**config.mk**
```make
export PLATFORM = ihp-sg13g2
export DESIGN_NAME = scancode_to_uart
export DESIGN_NICKNAME = d
export VERILOG_FILES = /design/src/rtl/scancode_to_uart_pkg.sv /design/src/rtl/sync_fifo.sv /design/src/rtl/scancode_to_uart.sv
export SDC_FILE = /design/constraint.sdc
export NUM_CORES = 1
export LEC_CHECK = 0
export ABC_AREA = 1
export BUFFER_PORTS_ARGS = -buffer_cell sg13g2_buf_2
export CORE_UTILIZATION = 40
export DETAILED_ROUTE_END_ITERATION = 8
export GPL_TIMING_DRIVEN = 0
export MAX_ROUTING_LAYER = Metal4
export SLEW_MARGIN = 20
export SYNTH_ARGS = -nofsm -noshare
export SYNTH_HDL_FRONTEND = slang
export SYNTH_HIERARCHICAL = 1
export SYNTH_SLANG_ARGS = --single-unit
```
**constraint.sdc**
```tcl
create_clock -name clk -period 3.6 [get_ports clk]
set_input_delay 0.18 -clock clk [delete_from_list [all_inputs] [get_ports clk]]
set_output_delay 0.18 -clock clk [all_outputs]
set_load 0.005 [all_outputs]
```
**src/rtl/scancode_to_uart_pkg.sv**
```systemverilog
// Shared types, prefix constants and the PS/2 Set-2 make-code to ASCII table
// for the keyboard-to-UART bridge.
package scancode_to_uart_pkg;

  typedef enum logic [1:0] {
    IDLE      = 2'd0,
    BREAK     = 2'd1,
    EXT       = 2'd2,
    EXT_BREAK = 2'd3
  } dec_state_t;

  typedef enum logic [1:0] {
    TX_IDLE = 2'd0,
    TX_HOLD = 2'd1,
    TX_WAIT = 2'd2
  } tx_state_t;

  localparam logic [7:0] BREAK_CODE = 8'hF0;
  localparam logic [7:0] EXT_CODE   = 8'hE0;

  typedef struct packed {
    logic       valid;
    logic [7:0] ascii;
  } ascii_lookup_t;

  // Unmapped codes come back with valid=0 so the caller can drop them silently.
  function automatic ascii_lookup_t sc_lookup(input logic [7:0] sc);
    ascii_lookup_t r;
    r.valid = 1'b1;
    r.ascii = 8'h00;
    case (sc)
      8'h1C: r.ascii = 8'h61; // a
      8'h32: r.ascii = 8'h62;
      8'h21: r.ascii = 8'h63;
      8'h23: r.ascii = 8'h64;
      8'h24: r.ascii = 8'h65;
      8'h2B: r.ascii = 8'h66;
      8'h34: r.ascii = 8'h67;
      8'h33: r.ascii = 8'h68;
      8'h43: r.ascii = 8'h69;
      8'h3B: r.ascii = 8'h6A;
      8'h42: r.ascii = 8'h6B;
      8'h4B: r.ascii = 8'h6C;
      8'h3A: r.ascii = 8'h6D;
      8'h31: r.ascii = 8'h6E;
      8'h44: r.ascii = 8'h6F;
      8'h4D: r.ascii = 8'h70;
      8'h15: r.ascii = 8'h71;
      8'h2D: r.ascii = 8'h72;
      8'h1B: r.ascii = 8'h73;
      8'h2C: r.ascii = 8'h74;
      8'h3C: r.ascii = 8'h75;
      8'h2A: r.ascii = 8'h76;
      8'h1D: r.ascii = 8'h77;
      8'h22: r.ascii = 8'h78;
      8'h35: r.ascii = 8'h79;
      8'h1A: r.ascii = 8'h7A; // z
      8'h45: r.ascii = 8'h30; // 0
      8'h16: r.ascii = 8'h31;
      8'h1E: r.ascii = 8'h32;
      8'h26: r.ascii = 8'h33;
      8'h25: r.ascii = 8'h34;
      8'h2E: r.ascii = 8'h35;
      8'h36: r.ascii = 8'h36;
      8'h3D: r.ascii = 8'h37;
      8'h3E: r.ascii = 8'h38;
      8'h46: r.ascii = 8'h39; // 9
      8'h29: r.ascii = 8'h20; // space
      8'h5A: r.ascii = 8'h0D; // enter
      8'h66: r.ascii = 8'h08; // backspace
      default: r.valid = 1'b0;
    endcase
    return r;
  endfunction

endpackage

```
**src/rtl/sync_fifo.sv**
```systemverilog
// Single-clock FIFO; power-of-two depth so pointers wrap for free, with a
// separate occupancy count to tell full from empty.
module sync_fifo #(
  parameter int WIDTH = 8,
  parameter int DEPTH = 4
) (
  input  logic                     clk,
  input  logic                     rst,
  input  logic                     push,
  input  logic                     pop,
  input  logic [WIDTH-1:0]         din,
  output logic [WIDTH-1:0]         dout,
  output logic                     full,
  output logic                     empty,
  output logic [$clog2(DEPTH):0]   count
);
  localparam int AW = $clog2(DEPTH);
  localparam int CW = AW + 1;
  localparam logic [CW-1:0] FULL_CNT = CW'(DEPTH);

  logic [WIDTH-1:0] mem [DEPTH];
  logic [AW-1:0]    wr_ptr, rd_ptr;
  logic             do_push, do_pop;

  assign full  = (count == FULL_CNT);
  assign empty = (count == '0);
  assign dout  = mem[rd_ptr];

  // A pop frees the slot the push needs, so push+pop is legal even when full.
  assign do_pop  = pop && !empty;
  assign do_push = push && (!full || do_pop);

  always_ff @(posedge clk) begin
    if (do_push) mem[wr_ptr] <= din;
  end

  always_ff @(posedge clk or posedge rst) begin
    if (rst) begin
      wr_ptr <= '0;
      rd_ptr <= '0;
      count  <= '0;
    end else begin
      if (do_push) wr_ptr <= wr_ptr + AW'(1);
      if (do_pop)  rd_ptr <= rd_ptr + AW'(1);
      case ({do_push, do_pop})
        2'b10:   count <= count + CW'(1);
        2'b01:   count <= count - CW'(1);
        default: count <= count;
      endcase
    end
  end

endmodule

```
**src/rtl/scancode_to_uart.sv**
```systemverilog
// PS/2 Set-2 scancode decoder feeding a byte FIFO that drains into a UART
// transmitter with a fixed post-send hold to ride out busy-assert latency.
module scancode_to_uart
  import scancode_to_uart_pkg::*;
#(
  parameter int FIFO_DEPTH = 4
) (
  input  logic       clk,
  input  logic       reset,
  input  logic [7:0] scancode,
  input  logic       new_code,
  input  logic       tx_busy,
  output logic [7:0] tx_data,
  output logic       tx_en,
  output logic [7:0] last_ascii,
  output logic       key_strobe,
  output logic       overflow
);
  dec_state_t    dec_state, dec_next;
  tx_state_t     tx_state, tx_next;
  ascii_lookup_t lk;
  logic          char_vld, launch, hold_cnt;
  logic          fifo_full, fifo_empty;
  logic [7:0]    fifo_head;
  logic [$clog2(FIFO_DEPTH):0] unused_fifo_count;

  assign lk = sc_lookup(scancode);

  // Only a bare make code in IDLE yields a character; every prefixed byte is eaten.
  always_comb begin
    dec_next = dec_state;
    char_vld = 1'b0;
    if (new_code) begin
      case (dec_state)
        IDLE: begin
          if (scancode == BREAK_CODE)    dec_next = BREAK;
          else if (scancode == EXT_CODE) dec_next = EXT;
          else                           char_vld = lk.valid;
        end
        BREAK:     if (scancode != BREAK_CODE) dec_next = IDLE;
        EXT:       dec_next = (scancode == BREAK_CODE) ? EXT_BREAK : IDLE;
        EXT_BREAK: dec_next = IDLE;
        default:   dec_next = IDLE;
      endcase
    end
  end

  always_ff @(posedge clk or posedge reset) begin
    if (reset) begin
      dec_state  <= IDLE;
      last_ascii <= 8'h00;
      key_strobe <= 1'b0;
      overflow   <= 1'b0;
    end else begin
      dec_state  <= dec_next;
      key_strobe <= char_vld;
      if (char_vld) last_ascii <= lk.ascii;
      if (char_vld && fifo_full && !launch) overflow <= 1'b1;
    end
  end

  sync_fifo #(
    .WIDTH (8),
    .DEPTH (FIFO_DEPTH)
  ) u_fifo (
    .clk   (clk),
    .rst   (reset),
    .push  (char_vld),
    .pop   (launch),
    .din   (lk.ascii),
    .dout  (fifo_head),
    .full  (fifo_full),
    .empty (fifo_empty),
    .count (unused_fifo_count)
  );

  always_comb begin
    tx_next = tx_state;
    launch  = 1'b0;
    case (tx_state)
      TX_IDLE: begin
        if (!fifo_empty && !tx_busy) begin
          launch  = 1'b1;
          tx_next = TX_HOLD;
        end
      end
      TX_HOLD: if (hold_cnt) tx_next = TX_WAIT;
      TX_WAIT: if (!tx_busy) tx_next = TX_IDLE;
      default: tx_next = TX_IDLE;
    endcase
  end

  // tx_data only moves on a launch, so it stays stable between strobes.
  always_ff @(posedge clk or posedge reset) begin
    if (reset) begin
      tx_state <= TX_IDLE;
      hold_cnt <= 1'b0;
      tx_en    <= 1'b0;
      tx_data  <= 8'h00;
    end else begin
      tx_state <= tx_next;
      hold_cnt <= (tx_state == TX_HOLD) ? ~hold_cnt : 1'b0;
      tx_en    <= launch;
      if (launch) tx_data <= fifo_head;
    end
  end

endmodule

```
Word-level counts from Yosys, hierarchy flattened:

Memory sizes are Yosys's and may differ from the RTL's. A register that Yosys moved wholly into a read port is not among the register bits.
Cells that the tools add are included.

* register bits: 31
* bits in writable memories: 28
* memories kept: 1

Memories
* u_fifo.mem: words 4, width 7, rd ports 1, clocked after memory_dff 1, wr ports 1, line sync_fifo.sv:21 `logic [WIDTH-1:0] mem [DEPTH];`

* add/sub/neg operators: 4
* eq/ne operators: 55
* muxes and demuxes: 21
* bitwise logic cells: 1
* reduce and logical (&&, ||, !) cells: 17

Operators with widths (number)
* $pmux 7 s39: 1
* $eq 8x6->1 const B: 23
* $eq 8x7->1 const B: 9
* $eq 8x5->1 const B: 7
* $reduce_or 39->1: 1
* $eq 8x8->1 const B: 2
* $mux 2: 7
* $mux 1: 10
* $eq 2x2->1 const B: 4
* $ne 2x2->1 const B: 4
* $ne 8x8->1 const B: 1
* $pmux 2 s4: 1
* $eq 2x1->1 const B: 3
* $pmux 2 s3: 1
* $pmux 3 s2: 1
* $reduce_and 3->1: 2
* $logic_and 1x1->1: 5
* $add 2x1->2 const B: 2
* $logic_not 1->1: 4
* $logic_not 2->1: 2
* $add 3x1->3 const B: 1
* $eq 3x3->1 const B: 1
* $logic_not 3->1: 1
* $ne 3x3->1 const B: 1
* 4 further kinds: 4

Logic depth before layout (Yosys ltp):

Gate-level depths: netlist of run 1.

* word-level depth: 10
* mapped depth: 20
* mapped depth without buffers: 20

Hierarchy:

Netlist of run 1, hierarchy kept.

Modules (own cells, without submodules)
* sync_fifo: times used 1, cells an instance 206, area an instance 3385.4 um^2
* scancode_to_uart: times used 1, cells an instance 232, area an instance 2986.5 um^2

Least setup slack after synthesis of run 1:

No wires, ideal clock.

* path type: input-to-reg
* start: in scancode[7]
* end: mem u_fifo/mem[0][4] (netlist bit)
* arrival: 1.432 ns
* setup slack: 2.042 ns
* cell stages on the path: 16
* path through: nor2_2 -> nand3_1 -> buf_8 -> o21ai_1 -> nor2_1 -> nand3_1 -> nor2_2 -> nand2_2 -> nand2_2 -> inv_1 -> nand2_2 -> inv_2 -> nand3_1 -> buf_8 -> buf_8 -> o21ai_1

* word-level cells in the longest chain between the ends: 10
* elaborated cells on any way between the ends: 51
* those cells by class: eq/ne: 41; mux: 8; reduce/logical: 2

Ends and longest elaborated chain
* start, declared: line scancode_to_uart.sv:10 `input logic [7:0] scancode,`
* $eq 8x7->1, or another cell as far along: line scancode_to_uart_pkg.sv:31 `case (sc)`
* $reduce_or 39->1 (no line)
* $mux 1: line scancode_to_uart_pkg.sv:31
* $mux 1: line scancode_to_uart.sv:37 `else if (scancode == EXT_CODE) dec_next = EXT;`
* $mux 1 (*): line scancode_to_uart.sv:36 `if (scancode == BREAK_CODE) dec_next = BREAK;`
* $mux 1 (*): line scancode_to_uart.sv:34 `case (dec_state)`
* $mux 1 (*): line scancode_to_uart.sv:33 `if (new_code) begin`
* net char_vld: line scancode_to_uart.sv:22 `logic char_vld, launch, hold_cnt;`
* $logic_and 1x1->1 (*): line sync_fifo.sv:31 `assign do_push = push && (!full || do_pop);`
* $mux 1 (*): line sync_fifo.sv:34 `if (do_push) mem[wr_ptr] <= din;`
* $mux 1 (not written as such) (*): line sync_fifo.sv:34
* end, declared: line sync_fifo.sv:21

Mark *: on every way through the listed nets, which the timed path passes. The rest lies on a longest branch.

Worst setup path in the final report of run 1:

* start: in scancode[6]
* end: mem u_fifo/mem[3][4] (netlist bit)

The elaborated chain is that of the path after synthesis.

==> flow_metrics.tcl, run 1 <==
set metrics [dict create \
    clock_latency_ns 0.33 \
    hold_violations 0 \
    finalMaxSlewViolations 0 \
    cts_resized 0 \
    clkTransAtPathRegs_ns 0.03 \
    root_buffer "buf_4" \
    drt-total-wl_mm 12.0 \
    slew_headroom 0.895 \
    rsz0062_at_grt "no" \
    cp_data_arrival_time_ns 2.41 \
    finalSetupViolCount 0 \
    seq_area_frac_synth 0.477 \
    synthTopCellsByArea "dfrbpq_1 48%, nand2_1 12%, o21ai_1 5.7%, nand3_1 4.7%, nor2_2 3.8%" \
    status "finished, violations left" \
    place_congestion 0.568 \
    crit_type "input port to flop" \
    ys_ff_latch 62 \
    vias 3084 \
    tightest_slew_ns 0.264 \
    cts_buffers 17 \
    io_pins 31 \
    cp_max_fo 8 \
    synth_cell_type_count 31 \
    post-route-util 0.472 \
    cts_tree "built" \
    n_antenna_cell 0 \
    critPathLaunchType "input port" \
    drv_fanout 1 \
    nWellTaps 0 \
    cts_sinks 62 \
    power_density_nw_per_um2 304 \
    fin_crit_sh 0.615 \
    fin_crit_ns 2.22 \
    area_delta_synth_final_pct 16.1 \
    core_um2 15700 \
    grt_overflow 0 \
    drc 0 \
    postCtsSetupBuffers 0 \
    vias_per_cell 5.75 \
    synthCells 438 \
    grt_pass1_vias 3218 \
    max_freq_mhz 451 \
    start_util 0.406 \
    grt_use_total 0.0921 \
    dp_hpwl_mm 9.29 \
    io_buffers 29 \
    grt_pass1_wl_mm 19.7 \
    cts_buffer_depth 2 \
    p_leak_nw 551 \
    min_path_type "input port to flop" \
    synth_area_um2 6370 \
    drive_gt1_frac 0.203 \
    antenna_found_initial 0 \
    yosys.area.top_type_share 0.477 \
    grt_max_degree 17 \
    fin_skew_ns 0.00714 \
    nets 548 \
    maxCapViolCount 0 \
    violations "max-fanout violations" \
    cts_hold_buf 0 \
    syn_area_per_cell_um2 14.5 \
    cp.required_ns 3.80 \
    routedWlPerCell_um 22.4 \
    drt_iter0_drc 212 \
    floorplan.die.width_um 161 \
    fillCellCount 970 \
    fin_setup_tns_ns 0 \
    rows 33 \
    cp-end-kind "flop" \
    cts_max_level 4 \
    die_h_um 161 \
    first_pass_iters 4 \
    yosys.area.top_type "dfrbpq_1" \
    ant_nets 0 \
    fp.dieArea_um2 26000 \
    yosysWarnings 4 \
    irDropWorstVdd_mv 10.1 \
]
critical path, cell delays in order:
cell and delay (ns):
buf_2 0.08, nor2_2 0.07, nand3_1 0.12, buf_8 0.11, buf_1 0.15, o21ai_1 0.18
nor2_1 0.10, nand3_1 0.07, nor2_2 0.05, nand2_2 0.04, buf_1 0.15, nand2_2 0.15
inv_1 0.14, nand2_2 0.11, nor2_2 0.11, nand2_2 0.17, buf_8 0.12, buf_1 0.17
o21ai_1 0.13
power breakdown:
group	switching [mW]	internal (mW)
logic	0.269	0.197
clock network	0.190	0.336
registers	0.0653	1.19
area by class of cell:
type,instances,area (µm²),area share
Clock buffer,17,392,0.0530
Tie cell,34,247,0.0333
Buffer,14,221,0.0299
Clock inverter,2,10.9,0.00147
Multi-Input combinational cell,312,2820,0.381
Timing Repair Buffer,47,394,0.0532
Sequential cell,62,3040,0.410
Inverter,48,278,0.0375
routing by layer:
metal | up-vias | track usage | wire, µm
Metal5 | - | - | 0
Metal4 | 0 | 0 | 566
Metal3 | 91 | 0.101 | 5230
Metal2 | 1366 | 0.173 | 6210
Metal1 | 1627 | - | -
Yosys cell counts, drive strengths merged:
library cell and count:
nand2 126, dfrbpq 62, inv 48, nor2 44, o21ai 40, nand3 33, a21oi 20, buf 14
nor3 9, a22oi 8, mux2 8, nand2b 4, nor2b 4, xnor2 4, nand4 3, nand3b 2
or2 2, a21o 1, and2 1, and3 1, nor4 1, tiehi 1, tielo 1, xor2 1
final timing paths:
| path | slack (ns) | start | to | depth (start not counted) |
|---|---|---|---|---|
| max in group asynchronous | 2.64 | reset | overflow | 5 |
| setup reg to reg | 1.61 | u_fifo/count[1] | u_fifo/mem[3][4] | 14 |
| hold reg to reg | 0.26 | hold_cnt | hold_cnt | 1 |
| setup / recovery | 1.38 | scancode[6] | u_fifo/mem[3][4] | 19 |
| hold / removal | 0.05 | tx_busy | tx_state[1] | 3 |
| min in group asynchronous | 0.10 | reset | tx_data[7] | 2 |
per-stage QoR:
stage	setup WS, ns	std cells	hold WS [ns]	area [µm²]	total power, mW
final	1.38	536	0.0485	7400	2.25
after global routing	1.17	536	0.0537	7400	2.37
after CTS	1.39	536	0.0389	7400	2.27
after detailed placement	1.05	517	0.257	7000	1.74
after global placement	1.64	499	0.253	6870	1.70
after floorplan	2.04	470	0.243	6600	1.55
cell usage in the layout (no fill, tap or decap), types with 2 or more instances in the layout:
master,instances
nand2_2,20
or2_1,2
mux2_1,8
buf_2,32
o21ai_1,40
nand3_1,33
nor2_2,22
a21oi_1,20
nor3_1,8
a22oi_1,8
dfrbpq_1,62
inv_1,41
nand2b_1,4
buf_1,22
nor2b_1,3
tielo,2
nand4_1,3
xnor2_1,4
inv_2,9
buf_8,23
tiehi,32
nand2_1,106
nand3b_1,2
nor2_1,22
registers in the layout, summed over array words and instances, names as in the netlist:
register	cells
tx_state	2
key_strobe	1
dec_state	2
hold_cnt	1
tx_en	1
u_fifo/rd_ptr	2
tx_data	8
u_fifo/wr_ptr	2
last_ascii	7
u_fifo/mem	32
overflow	1
u_fifo/count	3
kinds of logic (layout without fill, tap and decap cells):
kind of cell	Yosys count	after routing	share of synthesized area
buffers and inverters	62	128	0.0783
other	2	34	0.00228
xor gates and xnor gates	5	5	0.0114
DFF	62	62	0.477
AOI/OAI and AO/OA	69	69	0.101
and+or+nand+nor	230	230	0.308
muxes	8	8	0.0228
No activity file was read; power rests on OpenSTA's default activity.
==> run 2, diff against run 1 <==
==> constraint.sdc (replaced) <==
create_clock -name clk -period 2.2 [get_ports clk]
set_input_delay 0.11 -clock clk [delete_from_list [all_inputs] [get_ports clk]]
set_output_delay 0.11 -clock clk [all_outputs]
set_load 0.005 [all_outputs]
==> run 2 against run 1 <==
Compared with the run above:
- the flow still finishes with violations (max-fanout violations)
- critical path type unchanged
- register-to-register slack worse by 1.4 ns
- highest routed layer unchanged
- sequential share of layout area is 0.51 points lower
- sequential cell count stayed put
- final cell count is 1.9% higher
- critical endpoint is now u_fifo/mem[1][1]
- count of clock-buffer cells in the layout stayed put
- critical path depth stayed put
- total power is 64% higher
==> flow_metrics.tcl, run 2 (synthesis results as in run 1) <==
set metrics [dict create \
    status "finished, violations left" \
    violations "max-fanout violations" \
    final_common_cell "nand2_1" \
    antenna_found_initial 0 \
    grt_use_total 0.0927 \
    die_h_um 161 \
    drc 0 \
    stdcell_area_um2 7490 \
    tightest_slew_ns 0.265 \
    max_freq_mhz 487 \
    drv_fanout 1 \
    n_antenna_cell 0 \
    power_frac_comb 0.210 \
    dr_wl_metal3_mm 5.24 \
    p_leak_nw 546 \
    cts_max_level 4 \
    swShare 0.236 \
    maxCapViolCount 0 \
    fin_crit_sh 0.934 \
    power_density_nw_per_um2 494 \
    dp_cells 517 \
    top_layer "Metal4" \
    cts_tree "built" \
    first_pass_iters 4 \
    grt_overflow 0 \
    fin_setup_tns_ns 0 \
    grt_pass1_vias 3223 \
    final-instance-count-excl-fill 546 \
    ant_nets 0 \
    fin_skew_ns 0.00976 \
    nets 558 \
    core_um2 15700 \
    rsz0062_at_grt "no" \
    vias 3122 \
    place_area_um2 7000 \
    floorplan.die.width_um 161 \
    cp.required_ns 2.40 \
    critPathLaunchType "input port" \
    drt_iter0_drc 193 \
    root_buffer "buf_4" \
    final_cell_mix "106 x nand2_1, 62 x dfrbpq_1, 41 x inv_1" \
    clock_latency_ns 0.34 \
    cp_data_arrival_time_ns 2.26 \
    routedWlPerCell_um 22.4 \
    cts_buffers 17 \
    cp-end-kind "flop" \
    irDropWorstVdd_mv 16.6 \
    nWellTaps 0 \
    clockPowerShare 0.234 \
    io_pins 31 \
    p_switching_uw 871 \
    fp.dieArea_um2 26000 \
    drt-metal2-wl_mm 6.60 \
    holdWs_ns 0.0225 \
    rows 33 \
    fillCellCount 967 \
    drt-total-wl_mm 12.2 \
    finalMaxSlewViolations 0 \
    top_regs "u_fifo/mem: 32 flops, tx_data: 8 flops, last_ascii: 7 flops" \
    crit_type "input port to flop" \
    finalSetupViolCount 0 \
    cp_max_fo 8 \
    power_mw 3.70 \
    clkTransAtPathRegs_ns 0.03 \
    regMostFlops "u_fifo/mem" \
    io_buffers 29 \
    hold_violations 0 \
    min_path_type "input port to async pin" \
    seqPwrFrac 0.557 \
    route.metal4.wl_um 387 \
    grt_pass1_wl_mm 19.8 \
    start_util 0.406 \
    cts_buffer_depth 2 \
    dp_hpwl_mm 9.29 \
    vias_per_cell 5.72 \
    area_delta_synth_final_pct 17.6 \
    place_congestion 0.568 \
    p_int_mw 2.83 \
    grt_max_degree 17 \
    slew_headroom 0.895 \
    drive_gt1_frac 0.201 \
    largest_reg_flops 32 \
    cts_sinks 62 \
    fin_crit_ns 2.06 \
]
[run 2: cell types whose count changed in the layout (fill, tap and decap cells not counted), sizes merged]
cell / before / now
dlygate4sd3: 0 / 2
buf: 78 / 86
[run 2: area by class of cell]
class,count,area (µm²),area share
Sequential cell,62,3040,0.405
Multi-Input combinational cell,312,2820,0.377
Timing Repair Buffer,57,486,0.0649
Clock buffer,17,392,0.0523
Inverter,48,278,0.0370
Tie cell,34,247,0.0329
Buffer,14,221,0.0295
Clock inverter,2,10.9,0.00145
[run 2: stage by stage]
stage	util	worst slack, ns
finish	0.478	0.145
global route	0.478	0.00411
CTS	0.474	0.0639
detailed placement	0.446	-0.280
global placement	0.438	0.308
floorplan	-	0.712
[run 2: worst paths after layout]
kind	startpoint	to	slack [ns]	cells after the start
worst min-delay path	reset	tx_data[7]	0.02	2
worst max-delay path	scancode[6]	u_fifo/mem[1][1]	0.14	19
min in group clk	scancode[4]	dec_state[1]	0.05	4
worst min register to register	hold_cnt	hold_cnt	0.26	1
worst max register to register	u_fifo/count[1]	u_fifo/mem[1][1]	0.20	14
max in group asynchronous	reset	last_ascii[1]	1.31	5
[run 2: routing by layer]
metal	vias to the layer above	GRT usage
Metal1	1646	-
Metal2	1399	0.175
Metal3	77	0.100
Metal4	0	0
Metal5	-	-
[run 2: timing repair]
item,CTS,global route
endpoints found under the hold margin,2,0
gates resized for setup,0,1
endpoints found under the setup margin,0,23
setup buffers,0,8
hold buffers,2,0
[run 2: worst max-delay path: stages]
cell and delay [ns]:
buf_2 0.08, nor2_2 0.07, nand3_1 0.12, buf_8 0.11, buf_1 0.16, o21ai_1 0.18, nor2_1 0.10, nand3_1 0.07
nor2_2 0.05, nand2_2 0.05, buf_1 0.15, nand2_2 0.09, inv_1 0.11, nand2_2 0.11, nor2_2 0.12, nand2_2 0.16
buf_8 0.12, buf_1 0.17, o21ai_1 0.13
[run 2: power by group through the flow]
stage	Sequential, mW	Clock, mW	Combinational [mW]
finish	2.06	0.865	0.775
global route	2.08	0.927	0.879
CTS	2.06	0.879	0.772
detailed placement	2.07	0	0.770
global placement	2.07	0	0.711
floorplan	2.05	0	0.492
==> run 3, diff against run 2 <==
--- a/config.mk
+++ b/config.mk
@@ -7,7 +7,7 @@
 export LEC_CHECK = 0
 export ABC_AREA = 1
 export BUFFER_PORTS_ARGS = -buffer_cell sg13g2_buf_2
-export CORE_UTILIZATION = 40
+export CORE_UTILIZATION = 30
 export DETAILED_ROUTE_END_ITERATION = 8
 export GPL_TIMING_DRIVEN = 0
 export MAX_ROUTING_LAYER = Metal4
==> run 3 against run 2 <==
Compared with the run above:
- the flow still finishes with violations (max-fanout violations)
- core utilization fell by 10 points
- first-iteration DRC count increased by 39%
- non-clock buffer count up 5
- largest power group unchanged
==> flow_metrics.tcl, run 3 (synthesis results as in run 1) <==
set metrics [dict create \
    hold_violations 0 \
    clkTransAtPathRegs_ns 0.03 \
    fp.dieArea_um2 32700 \
    post-route-util 0.377 \
    power_density_nw_per_um2 549 \
    p_leak_nw 850 \
    tightest_slew_ns 0.236 \
    drt-metal2-wl_mm 6.78 \
    p_switching_uw 957 \
    vias 3132 \
    rows 38 \
    drv_fanout 1 \
    slew_headroom 0.906 \
    io_buffers 29 \
    first_pass_iters 4 \
    io_pins 31 \
    rsz0062_at_grt "no" \
    clockPowerShare 0.344 \
    cts_sinks 62 \
    cp.required_ns 2.36 \
    cts_max_level 4 \
    grt_pass1_vias 3195 \
    final_cell_mix "106 x nand2_1, 62 x dfrbpq_1, 41 x inv_1" \
    stdcell_area_um2 7880 \
    fin_crit_sh 0.904 \
    area_delta_synth_final_pct 23.7 \
    cts_tree "built" \
    nets 563 \
    cts_buffer_depth 2 \
    dp_hpwl_mm 9.81 \
    status "finished, violations left" \
    swShare 0.221 \
    cts_buffers 17 \
    clock_latency_ns 0.29 \
    n_antenna_cell 0 \
    vias_per_cell 5.68 \
    grt_overflow 0 \
    max_freq_mhz 503 \
    final-instance-count-excl-fill 551 \
    final_common_cell "nand2_1" \
    critPathLaunchType "input port" \
    drt_iter0_drc 268 \
    power_frac_comb 0.180 \
    p_int_mw 3.37 \
    antenna_found_initial 0 \
    pre_cts_ws_ns -0.279 \
    crit_type "input port to flop" \
    nWellTaps 0 \
    start_util 0.305 \
    ant_nets 0 \
    root_buffer "buf_8" \
    cp_max_fo 8 \
    violations "max-fanout violations" \
    critPathSlowestCell "o21ai_1" \
    top_regs "u_fifo/mem: 32 flops, tx_data: 8 flops, last_ascii: 7 flops" \
    regMostFlops "u_fifo/mem" \
    dr_wl_metal3_mm 5.36 \
    seqPwrFrac 0.477 \
    fin_skew_ns 0.00511 \
    place_congestion 0.578 \
    die_h_um 181 \
    drt-total-wl_mm 12.5 \
    top_layer "Metal4" \
    cp-end-kind "flop" \
    path_cells "buf_2 > nor2_2 > nand3_1 > buf_8 > buf_1 > o21ai_1 > nor2_1 > nand3_1 > nor2_2 > nand2_2 > buf_2 > nand2_2 > inv_1 > nand2_2 > inv_2 > nand3_1 > buf_8 > buf_8 > buf_1 > o21ai_1" \
    irDropWorstVdd_mv 8.28 \
    grt_pass1_wl_mm 20.3 \
    largest_reg_flops 32 \
    layout_setup_ws_ns 0.212 \
    routedWlPerCell_um 22.7 \
    cp_data_arrival_time_ns 2.14 \
    drc 0 \
    finalMaxSlewViolations 0 \
    drive_gt1_frac 0.203 \
    core_um2 20900 \
    dp_cells 518 \
    power_mw 4.33 \
    min_path_type "input port to flop" \
    cpPeakStageDelay_ns 0.17 \
    place_area_um2 7010 \
    finalSetupViolCount 0 \
    fin_crit_ns 1.99 \
    floorplan.die.width_um 181 \
    maxCapViolCount 0 \
    grt_use_total 0.0758 \
    grt_max_degree 17 \
    route.metal4.wl_um 372 \
]
run 3: cell types whose count changed in the layout (fill, tap and decap cells not counted), sizes merged:
cell / delta
buf: +6
dlygate4sd3: -1
run 3: final cells by class:
| type | instances | area, µm² |
|---|---|---|
| Tie cell | 34 | 247 |
| Multi-Input combinational cell | 312 | 2820 |
| Clock inverter | 2 | 10.9 |
| Inverter | 48 | 278 |
| Sequential cell | 62 | 3040 |
| Timing Repair Buffer | 62 | 517 |
| Buffer | 14 | 221 |
| Fill cell | 1369 | 13000 |
| Clock buffer | 17 | 749 |
run 3: final timing paths:
| kind | start | to | slack [ns] | cells after the start |
|---|---|---|---|---|
| max reg2reg | u_fifo/count[0] | u_fifo/mem[2][6] | 0.29 | 15 |
| min | new_code | dec_state[0] | 0.03 | 3 |
| min in group asynchronous | reset | u_fifo/rd_ptr[1] | 0.17 | 2 |
| max in group asynchronous | reset | dec_state[0] | 1.21 | 6 |
| max | scancode[6] | u_fifo/mem[2][6] | 0.21 | 20 |
| min reg2reg | hold_cnt | hold_cnt | 0.27 | 1 |
run 3: power groups by stage:
| stage | Clock [mW] | Sequential (mW) | Combinational, mW |
|---|---|---|---|
| 2_1_floorplan | 0 | 2.05 | 0.492 |
| 6_report | 1.49 | 2.06 | 0.778 |
| 4_1_cts | 1.51 | 2.07 | 0.778 |
| 3_3_place_gp | 0 | 2.07 | 0.710 |
| 3_5_place_dp | 0 | 2.08 | 0.776 |
| 5_1_grt | 1.55 | 2.09 | 0.880 |
run 3: what timing repair did:
action	4_1_cts	5_1_grt
endpoints found under the hold margin	1	0
hold buffers	1	0
setup buffers	0	13
gates resized for setup	0	3
setup endpoints to repair	0	24
run 3: metrics by stage:
step	hold WS [ns]	TNS, ns
after global routing	0.0210	0
final	0.0270	0
after floorplan	0.219	0
after detailed placement	0.270	-5.55
after global placement	0.251	0
after CTS	0.0190	0
run 3: metal layers:
layer	vias up	track usage
Metal1	1661	-
Metal2	1398	0.146
Metal3	73	0.0796
Metal4	0	0
Metal5	-	-
run 3: worst max-delay path, delay by kind of cell:
| family | cells | cell delay (ns) |
|---|---|---|
| and+or+nand+nor | 9 | 0.75 |
| AOI/OAI and AO/OA | 2 | 0.30 |
| buffers and inverters | 9 | 0.99 |
